==> src/rtl/uart_rx_byte_pkg.sv <==
// ============================================================================
// Module   : uart_rx_byte_pkg
// Brief    : Shared defaults, FSM state encoding and baud-divisor helper for
//            the 8N1 UART receiver (and a future transmitter).
// Revision : 1.0 - initial release
// ============================================================================
`default_nettype none

package uart_rx_byte_pkg;

    localparam int unsigned DEF_CLK_HZ  = 50_000_000;
    localparam int unsigned DEF_BAUD    = 115_200;
    localparam int unsigned DEF_VAL_LEN = 4;

    // Receiver frame-tracking states
    typedef enum logic [1:0] {
        ST_IDLE  = 2'd0,
        ST_START = 2'd1,
        ST_DATA  = 2'd2,
        ST_STOP  = 2'd3
    } rx_state_e;

    // Clock cycles per bit, rounded to the nearest integer
    function automatic int unsigned calc_div(input int unsigned clk_hz,
                                             input int unsigned baud);
        return (clk_hz + baud / 2) / baud;
    endfunction

endpackage

`default_nettype wire

==> src/rtl/uart_rx_byte_if.sv <==
// ============================================================================
// Module   : uart_rx_byte_if
// Brief    : Serial line plus byte/valid/status bundle between the UART
//            receiver (master) and its environment (slave).
// Revision : 1.0 - initial release
// ============================================================================
`default_nettype none

interface uart_rx_byte_if;

    logic       rx;         // async serial line, idle high
    logic [7:0] iUART;      // last correctly framed byte
    logic       ValRX;      // stretched byte-valid pulse
    logic       frame_err;  // sticky bad-stop-bit flag
    logic       busy;       // receiver not idle

    // Receiver side: consumes the line, produces the byte bus
    modport master (
        input  rx,
        output iUART,
        output ValRX,
        output frame_err,
        output busy
    );

    // Environment side: drives the line, consumes the byte bus
    modport slave (
        output rx,
        input  iUART,
        input  ValRX,
        input  frame_err,
        input  busy
    );

endinterface

`default_nettype wire

==> src/rtl/uart_baud_cnt.sv <==
// ============================================================================
// Module   : uart_baud_cnt
// Brief    : Mod-DIV bit-period counter with synchronous clear; flags the
//            half-bit and full-bit points.
// Revision : 1.0 - initial release
// ============================================================================
`default_nettype none

module uart_baud_cnt #(
    parameter int unsigned DIV = 16
) (
    input  logic clk,
    input  logic rst,
    input  logic clr,
    output logic half_tick,
    output logic full_tick
);

    localparam int unsigned        c_cw   = (DIV > 1) ? $clog2(DIV) : 1;
    localparam logic [c_cw-1:0]    c_half = c_cw'(DIV / 2 - 1);
    localparam logic [c_cw-1:0]    c_last = c_cw'(DIV - 1);

    logic [c_cw-1:0] r_cnt;

    // Free-running bit-period counter, wraps at DIV-1 or on clear
    always_ff @(posedge clk) begin
        if (rst || clr) begin
            r_cnt <= '0;
        end else if (r_cnt == c_last) begin
            r_cnt <= '0;
        end else begin
            r_cnt <= r_cnt + c_cw'(1);
        end
    end

    assign half_tick = (r_cnt == c_half);
    assign full_tick = (r_cnt == c_last);

endmodule

`default_nettype wire

==> src/rtl/uart_rx_byte.sv <==
// ============================================================================
// Module   : uart_rx_byte
// Brief    : 8N1 LSB-first UART receiver feeding the telemetry answer table.
//            Produces a held data byte, a VAL_LEN-cycle valid pulse, a sticky
//            frame-error flag and a busy indication.
// Revision : 1.0 - initial release
// ============================================================================
`default_nettype none

module uart_rx_byte
    import uart_rx_byte_pkg::*;
#(
    parameter int unsigned CLK_HZ  = DEF_CLK_HZ,
    parameter int unsigned BAUD    = DEF_BAUD,
    parameter int unsigned VAL_LEN = DEF_VAL_LEN
) (
    input  logic           clk,
    input  logic           rst,
    uart_rx_byte_if.master bus
);

    localparam int unsigned     DIV           = calc_div(CLK_HZ, BAUD);
    localparam int unsigned     c_sw          = (VAL_LEN > 1) ? $clog2(VAL_LEN) : 1;
    localparam logic [c_sw-1:0] c_stretch_top = c_sw'(VAL_LEN - 1);

    // The pulse must end before the next stop sample and the half-bit point
    // must leave room for the synchroniser.
    generate
        if ((DIV < 4 * VAL_LEN) || (DIV < 8) || (VAL_LEN < 3)) begin : g_param_check
            $error("uart_rx_byte: need DIV >= 4*VAL_LEN, DIV >= 8, VAL_LEN >= 3");
        end
    endgenerate

    logic            r_sync1;
    logic            r_sync2;
    logic            w_rxs;
    logic [1:0]      r_warm;
    rx_state_e       r_state;
    rx_state_e       w_state_nx;
    logic            r_armed;
    logic [2:0]      r_bit_cnt;
    logic [7:0]      r_shreg;
    logic [7:0]      r_data;
    logic            r_val;
    logic [c_sw-1:0] r_stretch;
    logic            r_ferr;
    logic            w_clr;
    logic            w_half;
    logic            w_full;
    logic            w_start_ok;
    logic            w_shift;
    logic            w_good;
    logic            w_bad;

    uart_baud_cnt #(
        .DIV (DIV)
    ) u_baud_cnt (
        .clk       (clk),
        .rst       (rst),
        .clr       (w_clr),
        .half_tick (w_half),
        .full_tick (w_full)
    );

    // Two-flop synchroniser on the asynchronous line, idles high
    always_ff @(posedge clk) begin
        if (rst) begin
            r_sync1 <= 1'b1;
            r_sync2 <= 1'b1;
        end else begin
            r_sync1 <= bus.rx;
            r_sync2 <= r_sync1;
        end
    end

    assign w_rxs = r_sync2;

    // Counts off the synchroniser fill so its reset value is never mistaken
    // for a genuinely idle line (otherwise a low line at reset release would
    // arm immediately and decode from mid-byte).
    always_ff @(posedge clk) begin
        if (rst) begin
            r_warm <= 2'd0;
        end else if (r_warm != 2'd2) begin
            r_warm <= r_warm + 2'd1;
        end
    end

    // FSM state register
    always_ff @(posedge clk) begin
        if (rst) begin
            r_state <= ST_IDLE;
        end else begin
            r_state <= w_state_nx;
        end
    end

    // Next-state logic and sample-point strobes
    always_comb begin
        w_state_nx = r_state;
        w_clr      = 1'b0;
        w_start_ok = 1'b0;
        w_shift    = 1'b0;
        w_good     = 1'b0;
        w_bad      = 1'b0;
        case (r_state)
            ST_IDLE: begin
                // Hold the bit timer at zero so START begins counting from 0
                w_clr = 1'b1;
                if (r_armed && !w_rxs) begin
                    w_state_nx = ST_START;
                end
            end
            ST_START: begin
                if (w_half) begin
                    w_clr = 1'b1;
                    if (w_rxs) begin
                        w_state_nx = ST_IDLE;
                    end else begin
                        w_start_ok = 1'b1;
                        w_state_nx = ST_DATA;
                    end
                end
            end
            ST_DATA: begin
                if (w_full) begin
                    w_clr   = 1'b1;
                    w_shift = 1'b1;
                    if (r_bit_cnt == 3'd7) begin
                        w_state_nx = ST_STOP;
                    end
                end
            end
            ST_STOP: begin
                if (w_full) begin
                    w_clr      = 1'b1;
                    w_state_nx = ST_IDLE;
                    if (w_rxs) begin
                        w_good = 1'b1;
                    end else begin
                        w_bad  = 1'b1;
                    end
                end
            end
            default: begin
                w_state_nx = ST_IDLE;
            end
        endcase
    end

    // Arm on an idle-high line; a bad stop bit disarms until the line recovers
    always_ff @(posedge clk) begin
        if (rst) begin
            r_armed <= 1'b0;
        end else if (w_bad) begin
            r_armed <= 1'b0;
        end else if ((r_state == ST_IDLE) && w_rxs && (r_warm == 2'd2)) begin
            r_armed <= 1'b1;
        end
    end

    // Data bit counter and LSB-first shift register
    always_ff @(posedge clk) begin
        if (rst) begin
            r_bit_cnt <= 3'd0;
            r_shreg   <= 8'd0;
        end else begin
            if (w_start_ok) begin
                r_bit_cnt <= 3'd0;
            end else if (w_shift) begin
                r_bit_cnt <= r_bit_cnt + 3'd1;
            end
            if (w_shift) begin
                r_shreg <= {w_rxs, r_shreg[7:1]};
            end
        end
    end

    // Output byte and sticky frame error, updated only at the stop sample
    always_ff @(posedge clk) begin
        if (rst) begin
            r_data <= 8'd0;
            r_ferr <= 1'b0;
        end else if (w_good) begin
            r_data <= r_shreg;
            r_ferr <= 1'b0;
        end else if (w_bad) begin
            r_ferr <= 1'b1;
        end
    end

    // Valid stretcher: VAL_LEN cycles high per good frame, no retrigger
    always_ff @(posedge clk) begin
        if (rst) begin
            r_val     <= 1'b0;
            r_stretch <= '0;
        end else if (w_good && !r_val) begin
            r_val     <= 1'b1;
            r_stretch <= c_stretch_top;
        end else if (r_val) begin
            if (r_stretch == '0) begin
                r_val <= 1'b0;
            end else begin
                r_stretch <= r_stretch - c_sw'(1);
            end
        end
    end

    assign bus.iUART     = r_data;
    assign bus.ValRX     = r_val;
    assign bus.frame_err = r_ferr;
    assign bus.busy      = (r_state != ST_IDLE);

endmodule

`default_nettype wire

==> src/flat_wrapper.sv <==
// flat-port wrapper written by rule: the top's interface ports become plain ports
module uart_rx_byte_flat import uart_rx_byte_pkg::*;
#(
    parameter int unsigned CLK_HZ  = DEF_CLK_HZ,
    parameter int unsigned BAUD    = DEF_BAUD,
    parameter int unsigned VAL_LEN = DEF_VAL_LEN
)
  (clk, rst, bus_rx, bus_iUART, bus_ValRX, bus_frame_err, bus_busy);
  uart_rx_byte_if bus_i ();
  input  logic clk;
  input  logic rst;
  input wire logic [$bits(bus_i.rx)-1:0] bus_rx;
  output wire logic [$bits(bus_i.iUART)-1:0] bus_iUART;
  output wire logic [$bits(bus_i.ValRX)-1:0] bus_ValRX;
  output wire logic [$bits(bus_i.frame_err)-1:0] bus_frame_err;
  output wire logic [$bits(bus_i.busy)-1:0] bus_busy;
  assign bus_i.rx = bus_rx;
  assign bus_iUART = bus_i.iUART;
  assign bus_ValRX = bus_i.ValRX;
  assign bus_frame_err = bus_i.frame_err;
  assign bus_busy = bus_i.busy;
  uart_rx_byte #(.CLK_HZ(CLK_HZ), .BAUD(BAUD), .VAL_LEN(VAL_LEN)) u_core (.clk(clk), .rst(rst), .bus(bus_i));
endmodule
==> config.mk <==
export PLATFORM = asap7
export DESIGN_NAME = uart_rx_byte_flat
export DESIGN_NICKNAME = d
export VERILOG_FILES = /design/src/rtl/uart_rx_byte_pkg.sv /design/src/rtl/uart_rx_byte_if.sv /design/src/rtl/uart_baud_cnt.sv /design/src/rtl/uart_rx_byte.sv /design/src/flat_wrapper.sv
export SDC_FILE = /design/constraint.sdc
export NUM_CORES = 1
export LEC_CHECK = 0
export ABC_AREA = 1
export ABC_CLOCK_PERIOD_IN_PS = 300
export BUFFER_PORTS_ARGS = -buffer_cell BUFx2_ASAP7_75t_R
export CORE_ASPECT_RATIO = 0.75
export CORE_MARGIN = 1.2
export CORE_UTILIZATION = 52
export CORNER = BC
export CTS_CLUSTER_DIAMETER = 10
export DETAILED_ROUTE_END_ITERATION = 8
export GPL_ROUTABILITY_DRIVEN = 0
export PLACE_DENSITY_LB_ADDON = 0.12
export SLEW_MARGIN = 0
export SYNTH_ARGS = -nofsm -noshare
export SYNTH_HDL_FRONTEND = slang
export SYNTH_SLANG_ARGS = --single-unit
==> constraint.sdc <==
# times in ps, capacitances in fF
create_clock -name clk -period 300 [get_ports clk]
set_input_delay 60 -clock clk [delete_from_list [all_inputs] [get_ports clk]]
set_output_delay 60 -clock clk [all_outputs]
set_load 0.5 [all_outputs]
======== Word-level counts from Yosys, hierarchy flattened ========
Cells that the tools add are included.
word-level totals
  flip-flop bits (word level) ............. 39
  bits of input ports ..................... 3
  output and inout port bits .............. 11
  logic and storage cells ................. 73
cells by class
  add/sub/neg operators ................... 4
  equality and inequality tests ........... 14
  muxes and demuxes ....................... 25
  reductions and logical operators ........ 18
operators by type and width
  operator                                             count
  two-way mux 2 bit                                    9
  two-way mux 1 bit                                    14
  OR reduction 2 bit                                   5
  adder 9 x 1 -> 9 bit, second input constant          1
  equality test 9 x 8 -> 1 bit, second input constant  1
  equality test 9 bit, second input constant           1
  != test 2 bit, second input constant                 4
  case mux 2 bit (4 select lines)                      1
  equality test 2 bit, second input constant           3
  != test 2 x 1 -> 1 bit, second input constant        3
  AND reduction 5 bit                                  1
  logical AND 1 bit                                    4
  logical NOT 2 bit                                    2
  nonzero test 2 bit                                   2
  adder 3 x 1 -> 3 bit, second input constant          1
  equality test 3 bit, second input constant           1
  case mux 1 bit (3 select lines)                      1
  adder 2 x 1 -> 2 bit, second input constant          1
  equality test 2 x 1 -> 1 bit, second input constant  1
  logical NOT 1 bit                                    2
  AND reduction 2 bit                                  1
  subtractor 2 x 1 -> 2 bit, second input constant     1
  logical OR 1 bit                                     1

======== Logic depth before layout (Yosys ltp) ========
Gate-level depths: netlist (run 1).
  depth after elaboration ................. 6
  mapped depth ............................ 9
  mapped depth without buffers ............ 8

======== Hierarchy ========
From an unflattened synthesis (run 1), not the netlist that was laid out.
second synthesis, totals
  cells, all modules ...................... 203
  area, all modules ....................... 27.367 um2
by module, submodules not included
  module         instances  cells an instance  area an instance (um2)
  uart_rx_byte   1          143                19.668
  uart_baud_cnt  1          60                 7.698

======== Least setup slack after synthesis (run 1) ========
Ideal clock, no wire load.
  path kind ............................... register to register
  start point ............................. register u_core.u_baud_cnt.r_cnt[3]
  end point ............................... register u_core.u_baud_cnt.r_cnt[5]
  library setup time ...................... 15.3 ps
  data arrival time ....................... 161.3 ps
  path slack .............................. 123.5 ps
  stages on the path, launching flop included .. 9
  path buffers ............................ 2
  clock period less this slack ............ 176.5 ps
  cell sequence ........................... DFFHQNx1 > INVx1 > NOR3x1 > NAND2x1 > BUFx6f > NAND2x2 > AO21x2 > BUFx12f > NOR2x2
on the way
  word-level cells in the longest chain between the ends .. 5
  elaborated cells between the ends (all ways) .. 8
  those cells by class .................... add/sub: 1; eq/ne: 2; mux: 3; reduce/logical: 2
RTL lines
  what                                                                        RTL line                                                       text
  from (decl)                                                                 uart_baud_cnt.sv:23                                            logic [c_cw-1:0] r_cnt;
  from (signal assigned)                                                      uart_baud_cnt.sv:32                                            r_cnt <= r_cnt + c_cw'(1);
  equality test 9 x 8 -> 1 bit / equality test 9 bit (equally long branches)  uart_baud_cnt.sv:36, uart_baud_cnt.sv:29, uart_baud_cnt.sv:37
  two-way mux 1 bit, on equally long branches                                 uart_rx_byte.sv:115, uart_rx_byte.sv:126, uart_rx_byte.sv:135
  case mux 1 bit (3 select lines)                                             uart_rx_byte.sv:106                                            case (r_state)
  logical OR 1 bit                                                            uart_baud_cnt.sv:27                                            if (rst || clr) begin
  OR reduction 2 bit (no line)                                                --
Parallel ways exist; a longest one is shown, timed or not.
A chain may end at the register's enable or synchronous reset.

======== Worst setup path in the final report (run 1) ========
  start point ............................. register u_core.u_baud_cnt.r_cnt[4]
  end point ............................... register u_core.r_bit_cnt[2]
on the way
  word-level cells in the longest chain between the ends .. 4
  elaborated cells between the ends (all ways) .. 7
  those cells by class .................... eq/ne: 2; mux: 4; reduce/logical: 1
RTL lines
  what                          RTL line             text
  equality test 9 x 8 -> 1 bit  uart_baud_cnt.sv:36  assign half_tick = (r_cnt == c_half);
  two-way mux 1 bit             uart_rx_byte.sv:115  if (w_half) begin
  two-way mux 1 bit             uart_rx_byte.sv:106
  OR reduction 2 bit (no line)  --
  to (signal assigned)          uart_rx_byte.sv:171  r_bit_cnt <= r_bit_cnt + 3'd1;
  to (decl)                     uart_rx_byte.sv:41   logic [2:0] r_bit_cnt;
Parallel ways exist; a longest one is shown, timed or not.

==> out/results.txt, run 1 <==
Synth cell types -> 27
min Tclk post-route -> 233 ps
Cell Int Power -> 0.314 mW
setup bufs post-CTS -> 0
prevailing post-synth register cell -> DFFHQNx1
routed wl M3 -> 182 µm
final wirelength -> 408 µm
RSZ-0062 raised after global routing -> false
Clock Power Share -> 0.220
Slew @ Worst Pin -> 72.4 ps
simple-gate share of the synthesized area -> 0.267
Adder-Cell Fraction of Synth Area -> 0
drt pass-1 iters -> 2
largest family of logic cells by synthesized area -> simple AND/OR/NAND/NOR gates
Antenna diodes -> 0
net switching power figure -> 0.174 mW
Synth top area share -> 0.395
WL M4 -> 27 µm
CTS buffer count -> 5
crit start category -> flip-flop
Largest delay share family, worst path -> simple AND/OR/NAND/NOR gates
clk slew on worst S/H paths -> 25 ps
power per cell area -> 15900 nW/µm²
final std cells w/o fill -> 275
chip width -> 11.0 µm
f_max -> 4.29 GHz
Final Slew Violations -> 0
Sequential cell area -> 11.4 µm²
DIE AREA -> 97.2 µm²
fin util -> 0.577
slowest CP cell -> DFFHQNx1
DRT iter0 DRCs -> 21
Ports -> 14
CTS sink cnt -> 39
die height -> 8.84 µm
FF-to-FF setup slack -> 67 ps
CTS tree -> built
post-DP HPWL -> 311 µm
XOR/XNOR Fraction of Synth Area -> 0.0446
count leader, synth -> DFFHQNx1
hold_buf cts -> 0
vias per cell -> 6.11
Starting Density -> 0.543
CP required -> 330 ps
status -> completed
CP Cell Sequence -> NOR2x2, AND3x1, NAND2x1, INVx1, NAND2x1, OR2x2, AOI21x1
worst skew pair latency -> 40 ps
CTS Root Cell -> BUFx2
grt total ovfl -> 0
Seq/Total Area, Yosys -> 0.395
Area Growth Syn to Fin -> 6.12%
CP max stage delay -> 60 ps
Mapped Area -> 28.8 µm²
synthesized instance count -> 219
final net count -> 231
#FFs+latches synth -> 39
share of cells above drive strength 1 -> 0.258
WP buf/inv -> 1
core area -> 53.0 µm²
Worst setup EP type -> flip-flop
vias in the first global route -> 1634
Final Hold Fails -> 0
top post-synthesis cells by count -> DFFHQNx1, INVx1, AOI21x1, AO21x1
post-DR wirelength/cell -> 1.48 µm
Setup Skew -> 3.56 ps
WL M2 -> 191 µm
Port Buffers -> 13
Remaining DRCs -> 0
largest net degree at the start of global routing -> 24
setup TNS -> 0 ps
Area after DPL -> 29.9 µm²
Leak -> 17.7 nW
combinational share of power -> 0.311
crit path DAT -> 263 ps
Max Fanout on Critical Path -> 11
Max-slew headroom -> 0.774
CTS resizes -> 0
via count -> 1679
# fillers -> 282
Synth Net Count -> 222
CP dominant cell by count -> NAND2x1
num rows -> 23
GRT Overall Usage -> 0.0559
CTS Buffer Depth -> 2
Yosys top cell by area -> DFFHQNx1
Design Area, Final -> 30.6 µm²
DRT antenna net count -> 0
ranking of synthesized cells by area -> DFFHQNx1, AOI21x1, AO21x1, NOR2x2, NAND2x1
Setup violations, final -> 0
Yosys warnings -> 1
Syn Area/Cell -> 0.131 µm²
Placed Cells -> 267
Multi-input gate area -> 14.9 µm²
H-tree levels -> 2
compound-cell area share of the yosys netlist -> 0.206
worst min path class -> flip-flop to flip-flop
Max Cap Viol -> 0
Switching Share -> 0.356
asr flop ratio synth -> 0
critical path class -> flip-flop to flip-flop
sequential share of power -> 0.469
peak supply drop -> 0.00620 V
first-pass GRT wire length -> 717 µm
Tcrit/Tclk final -> 0.777
## kinds of logic (layout without fill, tap and decap cells)
kind of cell,count (synthesis),after routing
compound gates,56,56
simple gates,76,76
xor+xnor,8,8
flops,39,39
buf+inv,40,50
## power groups by stage
stage                     Clock [mW]  Sequential [mW]  Combinational [mW]
after floorplan                    0            0.230               0.163
after CTS                      0.108            0.228               0.153
after detailed placement           0            0.237               0.152
after global routing           0.114            0.230               0.160
final                          0.107            0.228               0.152
after global placement             0            0.236               0.151
## worst register-to-register path, stage by stage, from the launching register on
cell      delay [ps]
DFFHQNx1          60
NOR2x2            18
AND3x1            21
NAND2x1           27
INVx1             44
NAND2x1           23
OR2x2             24
AOI21x1            8
## cell type report
type,instances,area share
timing repair buffer,14,0.0339
clock buffer,8,0.0219
inverter,28,0.0406
sequential,39,0.372
multi-input combinational,140,0.488
tap,46,0.0439
## state kept, by name, summed over array words and instances, names as in the netlist
register	flops
u_core.r_bit_cnt	3
u_core.bus.ValRX	1
u_core.r_state	2
u_core.r_shreg	8
u_core.r_armed	1
u_core.r_stretch	2
u_core.bus.frame_err	1
u_core.u_baud_cnt.r_cnt	9
u_core.r_sync2	1
u_core.bus.iUART	8
u_core.r_sync1	1
u_core.r_warm	2
## cell usage in the layout, fill, tap and decap left out, drive strengths merged
| cell | count |
|---|---|
| NOR2 | 24 |
| OA21 | 3 |
| XNOR2 | 1 |
| OR2 | 4 |
| AND2 | 9 |
| OR3 | 11 |
| NAND3 | 2 |
| INV | 28 |
| XOR2 | 7 |
| DFFHQN | 39 |
| AOI211 | 1 |
| BUF | 22 |
| NAND2 | 15 |
| AO21 | 22 |
| NOR3 | 3 |
| AOI21 | 25 |
| AND3 | 5 |
| OR4 | 3 |
| OAI21 | 5 |
## worst paths after layout
| path | start | endpoint | cells after the start |
|---|---|---|---|
| max | u_core.u_baud_cnt.r_cnt[4]$_SDFF_PP0_ | u_core.r_bit_cnt[2]$_SDFFE_PP0P_ | 7 |
| min | u_core.r_sync1$_SDFF_PP1_ | u_core.r_sync2$_SDFF_PP1_ | 1 |
| max reg2reg | u_core.u_baud_cnt.r_cnt[4]$_SDFF_PP0_ | u_core.r_bit_cnt[2]$_SDFFE_PP0P_ | 7 |
| min reg2reg | u_core.r_sync1$_SDFF_PP1_ | u_core.r_sync2$_SDFF_PP1_ | 1 |
## routing by layer
layer  GRT usage  share of wire  up-vias
M7             0              0        -
M6             0              0        0
M5        0.0162          0.017        0
M4        0.0226          0.066       12
M3        0.0994           0.45       53
M2         0.135           0.47      896
M1             -              -      718
## metrics by stage
| stage | hold slack (ps) | total power, mW | setup slack [ps] |
|---|---|---|---|
| 2_1_floorplan | 30.4 | 0.393 | 123 |
| 3_3_place_gp | 30.8 | 0.387 | 71.5 |
| 3_5_place_dp | 31.2 | 0.389 | 64.9 |
| 4_1_cts | 31.9 | 0.489 | 66.8 |
| 5_1_grt | 30.1 | 0.504 | 53.8 |
| 6_report | 31.9 | 0.487 | 67.0 |
Power figures use the tool's default switching activity.
==> run 2, diff against run 1 <==
--- a/config.mk
+++ b/config.mk
@@ -6,7 +6,7 @@
 export NUM_CORES = 1
 export LEC_CHECK = 0
 export ABC_AREA = 1
-export ABC_CLOCK_PERIOD_IN_PS = 300
+export ABC_CLOCK_PERIOD_IN_PS = 200
 export BUFFER_PORTS_ARGS = -buffer_cell BUFx2_ASAP7_75t_R
 export CORE_ASPECT_RATIO = 0.75
 export CORE_MARGIN = 1.2
==> constraint.sdc (replaced) <==
# times in ps, capacitances in fF
create_clock -name clk -period 200 [get_ports clk]
set_input_delay 40 -clock clk [delete_from_list [all_inputs] [get_ports clk]]
set_output_delay 40 -clock clk [all_outputs]
set_load 0.5 [all_outputs]
==> run 2 against run 1 <==
Effect of this change:
- clock power grew 72%
- routed wire length grew 4.2%
- largest power group unchanged
- final cell count grew 2.9%
- sequential share of layout area shrank 1.0 points
- critical path depth shrank 1
==> out/results.txt, run 2 (synthesized netlist as in run 1, its figures left out) <==
DRT antenna net count -> 0
RSZ-0062 raised after global routing -> false
post-DR wirelength/cell -> 1.50 µm
Max-slew headroom -> 0.774
worst min path class -> input port to flip-flop
Switching Share -> 0.347
Area after DPL -> 30.6 µm²
num rows -> 23
drt pass-1 iters -> 3
crit start category -> flip-flop
commonest non-fill, non-tap cell in the layout -> DFFHQNx1
Port Buffers -> 13
setup TNS -> 0 ps
H-tree levels -> 2
Cell Int Power -> 0.502 mW
CP required -> 229 ps
DRT iter0 DRCs -> 23
WL M4 -> 24 µm
f_max -> 5.39 GHz
Setup violations, final -> 0
CP Cell Sequence -> BUFx3, NOR2x1, NAND3x1, NOR3x1, AO21x1, AOI21x1
routed wl M3 -> 206 µm
GRT Overall Usage -> 0.0589
Leak -> 18.9 nW
# fillers -> 288
combinational share of power -> 0.324
worst skew pair latency -> 40 ps
Top Usage Layer GRT -> M2
power per cell area -> 24500 nW/µm²
Max Cap Viol -> 0
M2 usage -> 0.133
CTS Buffer Depth -> 2
Slew @ Worst Pin -> 72.3 ps
final wirelength -> 425 µm
status -> completed
chip width -> 11.0 µm
post-DP HPWL -> 334 µm
commonest cells after routing, fill and taps aside -> DFFHQNx1, INVx1, AOI21x1
CP max stage delay -> 49 ps
max reg flops -> 9
via count -> 1671
CTS sink cnt -> 39
Final Hold Fails -> 0
Starting Density -> 0.543
Max Fanout on Critical Path -> 11
peak supply drop -> 0.00951 V
CTS buffer count -> 5
Worst setup EP type -> flip-flop
Area Growth Syn to Fin -> 9.16%
M3 Use GR -> 0.112
vias per cell -> 5.90
GR M4 Demand/Resource -> 0.0254
vias in the first global route -> 1688
min Tclk post-route -> 186 ps
share of cells above drive strength 1 -> 0.287
Tcrit/Tclk final -> 0.928
Final Slew Violations -> 0
CTS Root Cell -> BUFx2
DIE AREA -> 97.2 µm²
slowest CP cell -> DFFHQNx1
grt total ovfl -> 0
Design Area, Final -> 31.4 µm²
Clock Power Share -> 0.238
first-pass GRT wire length -> 739 µm
Remaining DRCs -> 0
largest net degree at the start of global routing -> 24
critical path class -> flip-flop to flip-flop
net switching power figure -> 0.267 mW
Antenna diodes -> 0
WL M2 -> 187 µm
hold_buf cts -> 0
clk slew on worst S/H paths -> 29 ps
CTS tree -> built
crit path DAT -> 215 ps
Setup Skew -> 4.43 ps
Ports -> 14
core area -> 53.0 µm²
final net count -> 239
fin util -> 0.593
die height -> 8.84 µm
setup bufs post-CTS -> 0
CTS resizes -> 0
Largest Register -> u_core.u_baud_cnt.r_cnt
sequential share of power -> 0.437
-- run 2: worst max-delay path, delay by kind of cell (launching register included) --
kind	cells	cell delay (ps)
DFF	1	49
AOI/OAI and AO/OA	2	37
and+or+nand+nor	3	62
buffers and inverters	1	21
-- run 2: final timing paths --
| check | endpoint | depth (start not counted) | slack [ps] | start |
|---|---|---|---|---|
| hold / removal | u_core.r_sync1$_SDFF_PP1_ | 2 | 12 | bus_rx |
| setup / recovery | u_core.bus.iUART[4]$_SDFFE_PP0P_ | 6 | 14 | u_core.u_baud_cnt.r_cnt[4]$_SDFF_PP0_ |
| setup reg to reg | u_core.bus.iUART[4]$_SDFFE_PP0P_ | 6 | 14 | u_core.u_baud_cnt.r_cnt[4]$_SDFF_PP0_ |
| hold reg to reg | u_core.r_sync2$_SDFF_PP1_ | 1 | 29 | u_core.r_sync1$_SDFF_PP1_ |
-- run 2: area by class of cell --
cell class              count  area, µm²  area share
clock inverters             1     0.0729     0.00232
multi-input cells         140       15.0       0.476
clock buffers               7      0.714      0.0227
inverters                  28       1.24      0.0394
well taps                  46       1.34      0.0427
repair buffers             22       1.74      0.0552
flip-flops and latches     39       11.4       0.362
-- run 2: power by group through the flow --
stage | Sequential [mW] | Combinational, mW | Clock (mW)
detailed placement | 0.349 | 0.251 | 0
global placement | 0.348 | 0.248 | 0
finish | 0.336 | 0.250 | 0.184
CTS | 0.336 | 0.251 | 0.185
floorplan | 0.345 | 0.245 | 0
global route | 0.338 | 0.263 | 0.194
-- run 2: metrics by stage --
step / hold slack [ps] / total power, mW / setup slack (ps) / instances
floorplan: 30.4 / 0.590 / 23.5 / 219
global placement: 31.6 / 0.596 / 18.7 / 275
detailed placement: 31.1 / 0.599 / 15.2 / 275
CTS: 11.4 / 0.773 / 9.55 / 283
global route: 8.87 / 0.796 / 3.56 / 283
finish: 12.2 / 0.770 / 14.4 / 283
-- run 2: per-layer routing --
metal  vias up  part of all wire
M1         734                 -
M2         883              0.44
M3          44              0.48
M4          10             0.056
M5           0             0.016
M6           0                 0
M7           -                 0
==> run 3, diff against run 2 <==
--- a/config.mk
+++ b/config.mk
@@ -10,7 +10,7 @@
 export BUFFER_PORTS_ARGS = -buffer_cell BUFx2_ASAP7_75t_R
 export CORE_ASPECT_RATIO = 0.75
 export CORE_MARGIN = 1.2
-export CORE_UTILIZATION = 52
+export CORE_UTILIZATION = 54
 export CORNER = BC
 export CTS_CLUSTER_DIAMETER = 10
 export DETAILED_ROUTE_END_ITERATION = 8
==> run 3 against run 2 <==
Effect of this change:
- final cell count decreased by 1.1%
- register-to-register slack got worse by 6 ps
- sequential power increased by 2%
- clock power fell by 21%
- fmax fell by 3.0%
- critical path type unchanged
==> out/results.txt, run 3 (synthesized netlist as in run 1, its figures left out) <==
Switching Share -> 0.366
sequential share of power -> 0.470
vias in the first global route -> 1623
# fillers -> 274
power per cell area -> 23500 nW/µm²
FF-to-FF setup slack -> 9 ps
Ports -> 14
f_max -> 5.22 GHz
chip width -> 10.8 µm
CTS resizes -> 0
Reg2Reg Launch Point -> u_core.u_baud_cnt.r_cnt[2]$_SDFF_PP0_
clk slew on worst S/H paths -> 27 ps
Max Cap Viol -> 0
setup TNS -> 0 ps
CTS sink cnt -> 39
Antenna diodes -> 0
worst min path class -> input port to flip-flop
DRT antenna net count -> 0
post-DP HPWL -> 336 µm
worst skew pair latency -> 39 ps
CP Cell Sequence -> INVx1, NOR2x1, NAND3x1, NOR3x1, AO21x1, AOI21x1
Clock Power Share -> 0.200
Cell Int Power -> 0.461 mW
Slew @ Worst Pin -> 72.6 ps
Final Slew Violations -> 0
critical path class -> flip-flop to flip-flop
Port Buffers -> 13
drt pass-1 iters -> 2
num rows -> 22
CTS Buffer Depth -> 2
slowest CP cell -> DFFHQNx1
r2r endpoint -> u_core.bus.iUART[5]$_SDFFE_PP0P_
Hold Path End -> u_core.r_sync1$_SDFF_PP1_
post-DR wirelength/cell -> 1.55 µm
vias per cell -> 6.36
CP required -> 228 ps
H-tree levels -> 2
Reg2Reg Depth -> 6
Multi-input gate area -> 14.9 µm²
Setup Skew -> 3.67 ps
Largest Register -> u_core.u_baud_cnt.r_cnt
Final Hold Fails -> 0
GRT Overall Usage -> 0.0584
max reg flops -> 9
CTS buffer count -> 5
crit start category -> flip-flop
Final Total Pwr -> 0.728 mW
DIE AREA -> 94.5 µm²
Area Growth Syn to Fin -> 7.74%
grt total ovfl -> 0
CTS tree -> built
peak supply drop -> 0.00999 V
Remaining DRCs -> 0
core area -> 49.7 µm²
Starting Density -> 0.579
DRT iter0 DRCs -> 36
Sequential cell area -> 11.4 µm²
combinational share of power -> 0.330
WP buf/inv -> 1
RSZ-0062 raised after global routing -> false
largest net degree at the start of global routing -> 24
min Tclk post-route -> 191 ps
via count -> 1782
setup bufs post-CTS -> 0
final wirelength -> 435 µm
fin util -> 0.624
hold path depth -> 2
Tcrit/Tclk final -> 0.957
die height -> 8.72 µm
start point of the worst hold path -> bus_rx
Largest delay share family, worst path -> simple AND/OR/NAND/NOR gates
status -> completed
commonest cells after routing, fill and taps aside -> DFFHQNx1, INVx1, AOI21x1
net switching power figure -> 0.266 mW
first-pass GRT wire length -> 737 µm
hold_buf cts -> 0
CTS Root Cell -> BUFx2
Max Fanout on Critical Path -> 11
crit path DAT -> 220 ps
CP max stage delay -> 48 ps
Max-slew headroom -> 0.773
Setup violations, final -> 0
share of cells above drive strength 1 -> 0.280
final net count -> 238
Leak -> 18.5 nW
Worst setup EP type -> flip-flop
commonest non-fill, non-tap cell in the layout -> DFFHQNx1
## run 3: cell count changes in the layout (fill, tap and decap cells not counted), sizes merged
cell / previous run / this run
BUF: 29 / 27
INV: 29 / 30
## run 3: worst max path at each step
stage / from / end / slack, ps / cells past startpoint
2_1_floorplan: u_core.u_baud_cnt.r_cnt[3]$_SDFF_PP0_ / u_core.u_baud_cnt.r_cnt[5]$_SDFF_PP0_ / 23 / 8
3_3_place_gp: u_core.u_baud_cnt.r_cnt[2]$_SDFF_PP0_ / u_core.bus.iUART[7]$_SDFFE_PP0P_ / 18 / 6
3_5_place_dp: u_core.u_baud_cnt.r_cnt[1]$_SDFF_PP0_ / u_core.r_bit_cnt[1]$_SDFFE_PP0P_ / 15 / 8
4_1_cts: u_core.u_baud_cnt.r_cnt[1]$_SDFF_PP0_ / u_core.r_shreg[5]$_SDFFE_PP0P_ / 11 / 8
5_1_grt: u_core.u_baud_cnt.r_cnt[1]$_SDFF_PP0_ / u_core.r_shreg[7]$_SDFFE_PP0P_ / 2 / 8
6_report: u_core.u_baud_cnt.r_cnt[2]$_SDFF_PP0_ / u_core.bus.iUART[5]$_SDFFE_PP0P_ / 9 / 6
## run 3: layout make-up
cell class / instances / area share
flip-flops and latches: 39 / 0.367
clock inverters: 2 / 0.00470
clock buffers: 6 / 0.0141
repair buffers: 21 / 0.0531
multi-input cells: 140 / 0.480
inverters: 28 / 0.0399
well taps: 44 / 0.0414
## run 3: per-layer routing
layer	up-vias	wire (µm)	track usage
M1	732	-	-
M2	967	196	0.143
M3	72	202	0.107
M4	11	29	0.0206
M5	0	6	0.0124
M6	0	0	0
M7	-	0	0
## run 3: power by group through the flow
stage	Combinational (mW)	Sequential, mW	Clock [mW]
floorplan	0.245	0.345	0
global placement	0.237	0.354	0
detailed placement	0.240	0.354	0
CTS	0.240	0.342	0.147
global route	0.252	0.344	0.155
finish	0.240	0.342	0.145
## run 3: through the flow
stage / cells / hold WS, ps / area (µm²) / worst slack [ps]
4_1_cts: 280 / 11.3 / 31.0 / 10.7
3_5_place_dp: 272 / 32.0 / 30.4 / 14.8
2_1_floorplan: 219 / 30.4 / 28.8 / 23.5
3_3_place_gp: 272 / 31.5 / 30.4 / 17.8
5_1_grt: 280 / 10.2 / 31.0 / 2.00
6_report: 280 / 11.4 / 31.0 / 8.57
